<file path="src/rtl/traffic_light_sequencer_pkg.sv">
// Shared definitions for the two-way traffic controller and its lamp sequencer:
// phase encoding, lamp bit positions and default phase timings.
package traffic_pkg;

    localparam logic [2:0] ST_NS_GREEN  = 3'd0;
    localparam logic [2:0] ST_NS_YELLOW = 3'd1;
    localparam logic [2:0] ST_RED_TO_EW = 3'd2;
    localparam logic [2:0] ST_EW_GREEN  = 3'd3;
    localparam logic [2:0] ST_EW_YELLOW = 3'd4;
    localparam logic [2:0] ST_RED_TO_NS = 3'd5;

    typedef enum logic [2:0] {
        NS_GREEN  = ST_NS_GREEN,
        NS_YELLOW = ST_NS_YELLOW,
        RED_TO_EW = ST_RED_TO_EW,
        EW_GREEN  = ST_EW_GREEN,
        EW_YELLOW = ST_EW_YELLOW,
        RED_TO_NS = ST_RED_TO_NS
    } state_t;

    // Bit positions inside a per-approach lamp vector
    localparam int RED    = 0;
    localparam int YELLOW = 1;
    localparam int GREEN  = 2;

    typedef logic [2:0] lamp_t;

    localparam int DEF_MIN_GREEN    = 4;
    localparam int DEF_YELLOW_TIME  = 2;
    localparam int DEF_ALL_RED_TIME = 1;
    localparam int DEF_CNT_W        = 8;

    function automatic logic is_transition(input state_t s);
        return (s == NS_YELLOW) || (s == RED_TO_EW) ||
               (s == EW_YELLOW) || (s == RED_TO_NS);
    endfunction

endpackage

</file>
<file path="src/rtl/traffic_light_sequencer_if.sv">
// Request/lamp bundle between the traffic controller (master) and the
// lamp sequencer (slave); names are from the sequencer's point of view.
interface traffic_light_sequencer_if;

    logic i_Ewgreen;
    logic i_Nsgreen;
    logic o_Ewred;
    logic o_Ewyellow;
    logic o_Ewgreen;
    logic o_Nsred;
    logic o_Nsyellow;
    logic o_Nsgreen;
    logic o_busy;

    modport master (
        output i_Ewgreen, i_Nsgreen,
        input  o_Ewred, o_Ewyellow, o_Ewgreen,
        input  o_Nsred, o_Nsyellow, o_Nsgreen, o_busy
    );

    modport slave (
        input  i_Ewgreen, i_Nsgreen,
        output o_Ewred, o_Ewyellow, o_Ewgreen,
        output o_Nsred, o_Nsyellow, o_Nsgreen, o_busy
    );

endinterface

</file>
<file path="src/rtl/traffic_light_sequencer_phase_timer.sv">
// Saturating phase timer: counts cycles spent in the current phase, clears
// synchronously on reset or on a phase change and sticks at all-ones.
module phase_timer #(
    parameter int CNT_W = 8
) (
    input  logic             i_clock,
    input  logic             i_reset,
    input  logic             i_clear,
    output logic [CNT_W-1:0] o_count
);

    logic [CNT_W-1:0] r_count;

    always_ff @(posedge i_clock) begin
        if (i_reset || i_clear) begin
            r_count <= '0;
        end else if (r_count != {CNT_W{1'b1}}) begin
            r_count <= r_count + CNT_W'(1);
        end
    end

    assign o_count = r_count;

endmodule

</file>
<file path="src/rtl/traffic_light_sequencer.sv">
// Turns the controller's raw green-direction request into a timed, safe
// six-phase lamp sequence with minimum green, yellow and all-red clearance.
module traffic_light_sequencer
    import traffic_pkg::*;
#(
    parameter int MIN_GREEN    = DEF_MIN_GREEN,
    parameter int YELLOW_TIME  = DEF_YELLOW_TIME,
    parameter int ALL_RED_TIME = DEF_ALL_RED_TIME,
    parameter int CNT_W        = DEF_CNT_W
) (
    input  logic                      i_clock,
    input  logic                      i_reset,
    traffic_light_sequencer_if.slave  bus
);

    localparam logic [CNT_W-1:0] C_GREEN_LAST  = CNT_W'(MIN_GREEN - 1);
    localparam logic [CNT_W-1:0] C_YELLOW_LAST = CNT_W'(YELLOW_TIME - 1);
    localparam logic [CNT_W-1:0] C_RED_LAST    = CNT_W'(ALL_RED_TIME - 1);

    state_t           r_state;
    state_t           w_next;
    logic [CNT_W-1:0] w_timer;
    logic             w_clear;
    logic             w_want_ew;
    logic             w_want_ns;
    lamp_t            w_ew_lamp;
    lamp_t            w_ns_lamp;
    logic             w_conflict;

    phase_timer #(
        .CNT_W (CNT_W)
    ) u_phase_timer (
        .i_clock (i_clock),
        .i_reset (i_reset),
        .i_clear (w_clear),
        .o_count (w_timer)
    );

    // Contradictory or empty requests decode to neither, i.e. hold the current green
    assign w_want_ew = bus.i_Ewgreen & ~bus.i_Nsgreen;
    assign w_want_ns = bus.i_Nsgreen & ~bus.i_Ewgreen;

    always_ff @(posedge i_clock) begin
        if (i_reset) begin
            r_state <= NS_GREEN;
        end else begin
            r_state <= w_next;
        end
    end

    always_comb begin
        w_next    = r_state;
        w_ew_lamp = '0;
        w_ns_lamp = '0;
        case (r_state)
            NS_GREEN: begin
                w_ns_lamp[GREEN] = 1'b1;
                w_ew_lamp[RED]   = 1'b1;
                if ((w_timer >= C_GREEN_LAST) && w_want_ew) begin
                    w_next = NS_YELLOW;
                end
            end
            NS_YELLOW: begin
                w_ns_lamp[YELLOW] = 1'b1;
                w_ew_lamp[RED]    = 1'b1;
                if (w_timer == C_YELLOW_LAST) begin
                    w_next = RED_TO_EW;
                end
            end
            RED_TO_EW: begin
                w_ns_lamp[RED] = 1'b1;
                w_ew_lamp[RED] = 1'b1;
                if (w_timer == C_RED_LAST) begin
                    w_next = EW_GREEN;
                end
            end
            EW_GREEN: begin
                w_ew_lamp[GREEN] = 1'b1;
                w_ns_lamp[RED]   = 1'b1;
                if ((w_timer >= C_GREEN_LAST) && w_want_ns) begin
                    w_next = EW_YELLOW;
                end
            end
            EW_YELLOW: begin
                w_ew_lamp[YELLOW] = 1'b1;
                w_ns_lamp[RED]    = 1'b1;
                if (w_timer == C_YELLOW_LAST) begin
                    w_next = RED_TO_NS;
                end
            end
            RED_TO_NS: begin
                w_ns_lamp[RED] = 1'b1;
                w_ew_lamp[RED] = 1'b1;
                if (w_timer == C_RED_LAST) begin
                    w_next = NS_GREEN;
                end
            end
            default: begin
                w_ns_lamp[RED] = 1'b1;
                w_ew_lamp[RED] = 1'b1;
                w_next         = NS_GREEN;
            end
        endcase
    end

    assign w_clear = (w_next != r_state);

    // Last-line guard: if both approaches ever decode non-red, show all red
    assign w_conflict = ~w_ew_lamp[RED] & ~w_ns_lamp[RED];

    assign bus.o_Ewred    = w_conflict | w_ew_lamp[RED];
    assign bus.o_Ewyellow = ~w_conflict & w_ew_lamp[YELLOW];
    assign bus.o_Ewgreen  = ~w_conflict & w_ew_lamp[GREEN];
    assign bus.o_Nsred    = w_conflict | w_ns_lamp[RED];
    assign bus.o_Nsyellow = ~w_conflict & w_ns_lamp[YELLOW];
    assign bus.o_Nsgreen  = ~w_conflict & w_ns_lamp[GREEN];
    assign bus.o_busy     = is_transition(r_state);

endmodule

</file>
<file path="src/flat_wrapper.sv">
// flat-port wrapper written by rule: the top's interface ports become plain ports
module traffic_light_sequencer_flat import traffic_pkg::*;
#(
    parameter int MIN_GREEN    = DEF_MIN_GREEN,
    parameter int YELLOW_TIME  = DEF_YELLOW_TIME,
    parameter int ALL_RED_TIME = DEF_ALL_RED_TIME,
    parameter int CNT_W        = DEF_CNT_W
)
  (i_clock, i_reset, bus_i_Ewgreen, bus_i_Nsgreen, bus_o_Ewred, bus_o_Ewyellow, bus_o_Ewgreen, bus_o_Nsred, bus_o_Nsyellow, bus_o_Nsgreen, bus_o_busy);
  traffic_light_sequencer_if bus_i ();
  input  logic i_clock;
  input  logic i_reset;
  input wire logic [$bits(bus_i.i_Ewgreen)-1:0] bus_i_Ewgreen;
  input wire logic [$bits(bus_i.i_Nsgreen)-1:0] bus_i_Nsgreen;
  output wire logic [$bits(bus_i.o_Ewred)-1:0] bus_o_Ewred;
  output wire logic [$bits(bus_i.o_Ewyellow)-1:0] bus_o_Ewyellow;
  output wire logic [$bits(bus_i.o_Ewgreen)-1:0] bus_o_Ewgreen;
  output wire logic [$bits(bus_i.o_Nsred)-1:0] bus_o_Nsred;
  output wire logic [$bits(bus_i.o_Nsyellow)-1:0] bus_o_Nsyellow;
  output wire logic [$bits(bus_i.o_Nsgreen)-1:0] bus_o_Nsgreen;
  output wire logic [$bits(bus_i.o_busy)-1:0] bus_o_busy;
  assign bus_i.i_Ewgreen = bus_i_Ewgreen;
  assign bus_i.i_Nsgreen = bus_i_Nsgreen;
  assign bus_o_Ewred = bus_i.o_Ewred;
  assign bus_o_Ewyellow = bus_i.o_Ewyellow;
  assign bus_o_Ewgreen = bus_i.o_Ewgreen;
  assign bus_o_Nsred = bus_i.o_Nsred;
  assign bus_o_Nsyellow = bus_i.o_Nsyellow;
  assign bus_o_Nsgreen = bus_i.o_Nsgreen;
  assign bus_o_busy = bus_i.o_busy;
  traffic_light_sequencer #(.MIN_GREEN(MIN_GREEN), .YELLOW_TIME(YELLOW_TIME), .ALL_RED_TIME(ALL_RED_TIME), .CNT_W(CNT_W)) u_core (.i_clock(i_clock), .i_reset(i_reset), .bus(bus_i));
endmodule
</file>
<file path="config.mk">
export PLATFORM = ihp-sg13g2
export DESIGN_NAME = traffic_light_sequencer_flat
export DESIGN_NICKNAME = d
export VERILOG_FILES = /design/src/rtl/traffic_light_sequencer_pkg.sv /design/src/rtl/traffic_light_sequencer_if.sv /design/src/rtl/traffic_light_sequencer_phase_timer.sv /design/src/rtl/traffic_light_sequencer.sv /design/src/flat_wrapper.sv
export SDC_FILE = /design/constraint.sdc
export NUM_CORES = 1
export LEC_CHECK = 0
export BUFFER_PORTS_ARGS = -buffer_cell sg13g2_buf_2
export CAP_MARGIN = 20
export CORE_AREA = 24 24 87 90
export CTS_CLUSTER_DIAMETER = 120
export CTS_CLUSTER_SIZE = 5
export DETAILED_ROUTE_END_ITERATION = 10
export DIE_AREA = 0 0 111 114
export PLACE_DENSITY = 0.54
export SLEW_MARGIN = 20
export SYNTH_ARGS = -nofsm -noshare
export SYNTH_HDL_FRONTEND = slang
export SYNTH_HIERARCHICAL = 1
export SYNTH_SLANG_ARGS = --single-unit
</file>
<file path="constraint.sdc">
create_clock -name i_clock -period 1.7 [get_ports i_clock]
set_clock_uncertainty 0.15 [all_clocks]
set_input_delay 0.085 -clock i_clock [delete_from_list [all_inputs] [get_ports i_clock]]
set_output_delay 0.085 -clock i_clock [all_outputs]
set_load 0.005 [all_outputs]
</file>
==> implementation parameters <==
Parameter                              Value

Global routing
  Grt total ovfl ... 0
  GRT Total Usage ... 0.0306
  Number of global-route vias before repair ... 805
  Antenna violations before repair ... 0
  Largest net degree at the start of global routing ... 9
  First-pass GRT wire length ... 4380 um

Cells and area
  Net total in the final layout ... 148
  Proportion of layout cells with a drive suffix above 1 ... 0.126
  Fill cells ... 232
  ANT cells ... 0
  Final std cell area, no fill ... 1740 um^2
  Finished Core Util ... 0.458
  Relative area change from synthesis to final layout ... 20.0%

Synth
  Synthesis warning total ... 5
  Count of mapped cells out of synthesis ... 105
  Area share of the leading cell type in the synthesized netlist ... 0.371
  Post-synthesis sequential element count ... 11
  Share of the yosys chip area belonging to registers ... 0.371
  Leading area contributor after synthesis ... dfrbpq_1
  Netlist area before placement ... 1450 um^2
  Unique masters post-synth ... 28
  Largest cells by area after synthesis ... dfrbpq_1, a21oi_1, nor3_1, nor2_1, nand3_1
  Mapped Avg Cell Area ... 13.8 um^2

Worst setup path
  Endpoint class of the critical path ... flop
  Category of the most critical setup path ... reg -> reg
  Startpoint kind of the worst setup timing path ... flop
  Crit path DAT ... 1490 ps
  Reg2reg setup slack ... 110 ps
  Startpoint of the most critical register-to-register path ... u_core/u_phase_timer/o_count[7]$_SDFFE_PP0P_
  Worst Reg-to-Reg Cells ... 9
  Crit path max fanout ... 8
  Endpoint of the worst register-to-register path ... u_core/u_phase_timer/o_count[4]$_SDFFE_PP0P_
  Required @ worst endpoint ... 1600 ps

Clock network
  CTS tree ... done
  Clock transition time at the flip-flop clock pins of the worst setup and hold paths ... 70 ps
  Root cell of the clock tree ... buf_2
  TritonCTS Buffers ... 3
  Number of levels in the clock H-tree ... 1
  Insertion delay of the later-clocked pin in the worst-skew pair ... 160 ps
  Maximum number of buffers from clock root to sink ... 2
  Clk sink count ... 11

Power and ir drop
  IR Drop Worst-Case VDD ... 2610 uV
  Final total power ... 0.000536 W
  Leak Pwr ... 134 nW
  Total power per unit cell area ... 308 nW/um^2

Floorplanning
  Core area ... 3800 um^2
  Effective utilization at floorplan ... 0.382
  Die area ... 12700 um^2
  Number of cell rows ... 16
  Io pins ... 11
  Height of the die ... 114 um
  Count of inserted tapcells ... 0
  DIE WIDTH ... 111 um

Placed design
  Buffers on Ports ... 10
  Dpl hpwl ... 2200 um
  Placed inst area ... 1670 um^2
  Placer's final routability congestion estimate ... 0.491

Routing
  Wirelength per Cell ... 19.0 um
  Number of iterations in the first detailed-routing pass ... 4
  Antenna Nets Post-Route ... 0
  Wire length reported by the detailed router ... 2710 um
  Via count normalized by instance count ... 5.90
  Vias post-DR ... 843
  DRC violations left ... 0
  Violation count after the first detailed-route iteration ... 77

Timing
  Worst Hold Margin ... 19.9 ps
  Final Cycle Share ... 0.936
  Timing-limited maximum frequency ... 0.629 GHz
  Final worst path period need ... 1590 ps
  Final count of negative-setup-slack endpoints ... 0
  Final Max Tran Viols ... 0
  Max-fanout violation count ... 0
  Hold violation total from the final report ... 0
  Max-slew headroom ... 0.908
  Worst-Margin Slew ... 231 ps

Hold path
  Worst Hold Endpoint ... u_core/r_state[2]$_SDFF_PP0_
  Type of the most critical hold path ... in -> reg
  Cell count of the worst hold path ... 4
  Hold path start ... bus_i_Ewgreen

Run status
  Outcome ... finished, final reports clean

Run
  Max-cap violations ... 0
## worst max-delay path: stages, from the launching register on
cell,delay (ps)
dfrbpq_2,220
or4_1,230
buf_1,90
nor4_2,140
nor3_1,70
a221oi_1,100
a22oi_1,90
or2_2,200
a21oi_1,80
nor2b_1,100
## where the power goes
group / switching, W / internal (W)
clock: 0.0000537 / 0.0000371
combinational: 0.0000430 / 0.0000342
sequential: 0.00000834 / 0.000360
## how the worst max path moves through the flow
stage                                                       startpoint                                            to  slack, ps  cells after the start
final                     u_core/u_phase_timer/o_count[7]$_SDFFE_PP0P_  u_core/u_phase_timer/o_count[4]$_SDFFE_PP0P_        110                      9
after global routing      u_core/u_phase_timer/o_count[4]$_SDFFE_PP0P_  u_core/u_phase_timer/o_count[4]$_SDFFE_PP0P_       -0.3                      9
after CTS                 u_core/u_phase_timer/o_count[2]$_SDFFE_PP0P_  u_core/u_phase_timer/o_count[4]$_SDFFE_PP0P_         40                      8
after detailed placement  u_core/u_phase_timer/o_count[2]$_SDFFE_PP0P_  u_core/u_phase_timer/o_count[4]$_SDFFE_PP0P_         70                      8
after global placement    u_core/u_phase_timer/o_count[2]$_SDFFE_PP0P_  u_core/u_phase_timer/o_count[4]$_SDFFE_PP0P_        110                      8
after floorplan           u_core/u_phase_timer/o_count[2]$_SDFFE_PP0P_  u_core/u_phase_timer/o_count[4]$_SDFFE_PP0P_        160                      9
## layer usage
metal   wire (um)  global-route usage  part of all wire
Metal3       1350              0.0529              0.50
Metal2       1290              0.0717              0.47
Metal4         75                   0             0.028
Metal5          0                   0                 0
## through the flow
stage | setup WS, ps | setup TNS [ps] | instances
after floorplan | 159 | 0 | 114
after global placement | 112 | 0 | 135
after detailed placement | 65.9 | 0 | 135
after CTS | 36.0 | 0 | 140
after global routing | -0.303 | -0.303 | 143
final | 109 | 0 | 143
## cell usage after synthesis
cell	instances
tiehi	2
a21oi_1	15
xnor2_1	1
nor4_2	2
a21o_1	1
nand3_1	6
buf_1	1
and4_1	1
nand2_1	6
nor4_1	3
buf_8	1
nor2b_1	2
nand3b_1	1
and3_1	3
buf_2	2
a22oi_1	1
dfrbpq_1	11
or2_1	4
or4_2	1
nor3_1	8
nor2_1	9
nand4_1	3
inv_1	6
nand2b_1	2
or4_1	2
a221oi_1	3
o21ai_1	3
and2_1	5
## registers in the layout (all words and copies together) (netlist names)
name	flops
u_core/r_state	3
u_core/u_phase_timer/o_count	8
## logic make-up after synthesis
| family | after synthesis | share of synthesized area |
|---|---|---|
| compound gates | 23 | 0.159 |
| xor+xnor | 1 | 0.00999 |
| buf+inv | 10 | 0.0562 |
| flops | 11 | 0.371 |
| other cells | 2 | 0.00999 |
| simple gates | 58 | 0.395 |
## cells in the final DEF, fill, tap and decap left out, types with 5 or more instances in the layout
cell type  Yosys  final
a21oi_1       15     15
and2_1         5      5
buf_1          1     18
buf_2          2     13
dfrbpq_1      11     10
inv_1          6      7
nand2_1        6      6
nand3_1        6      6
nor2_1         9      9
nor3_1         8      8
tiehi          2     11
## repair_timing
action / in CTS / in global routing
setup endpoints to repair: 0 / 7
setup buffers: 0 / 3
endpoints found under the hold margin: 3 / 0
resized for setup: 0 / 2
hold buffers: 1 / 0
## area by class of cell
| cell class | instances | area, um^2 | area share |
|---|---|---|---|
| Tie cell | 11 | 79.8 | 0.0458 |
| Timing Repair Buffer | 29 | 238 | 0.136 |
| Inverter | 6 | 32.7 | 0.0187 |
| Sequential cell | 11 | 541 | 0.310 |
| Clock inverter | 1 | 5.44 | 0.00312 |
| Multi-Input combinational cell | 82 | 820 | 0.470 |
| Clock buffer | 3 | 27.2 | 0.0156 |
Note: power is estimated with default switching activity, not from simulation.
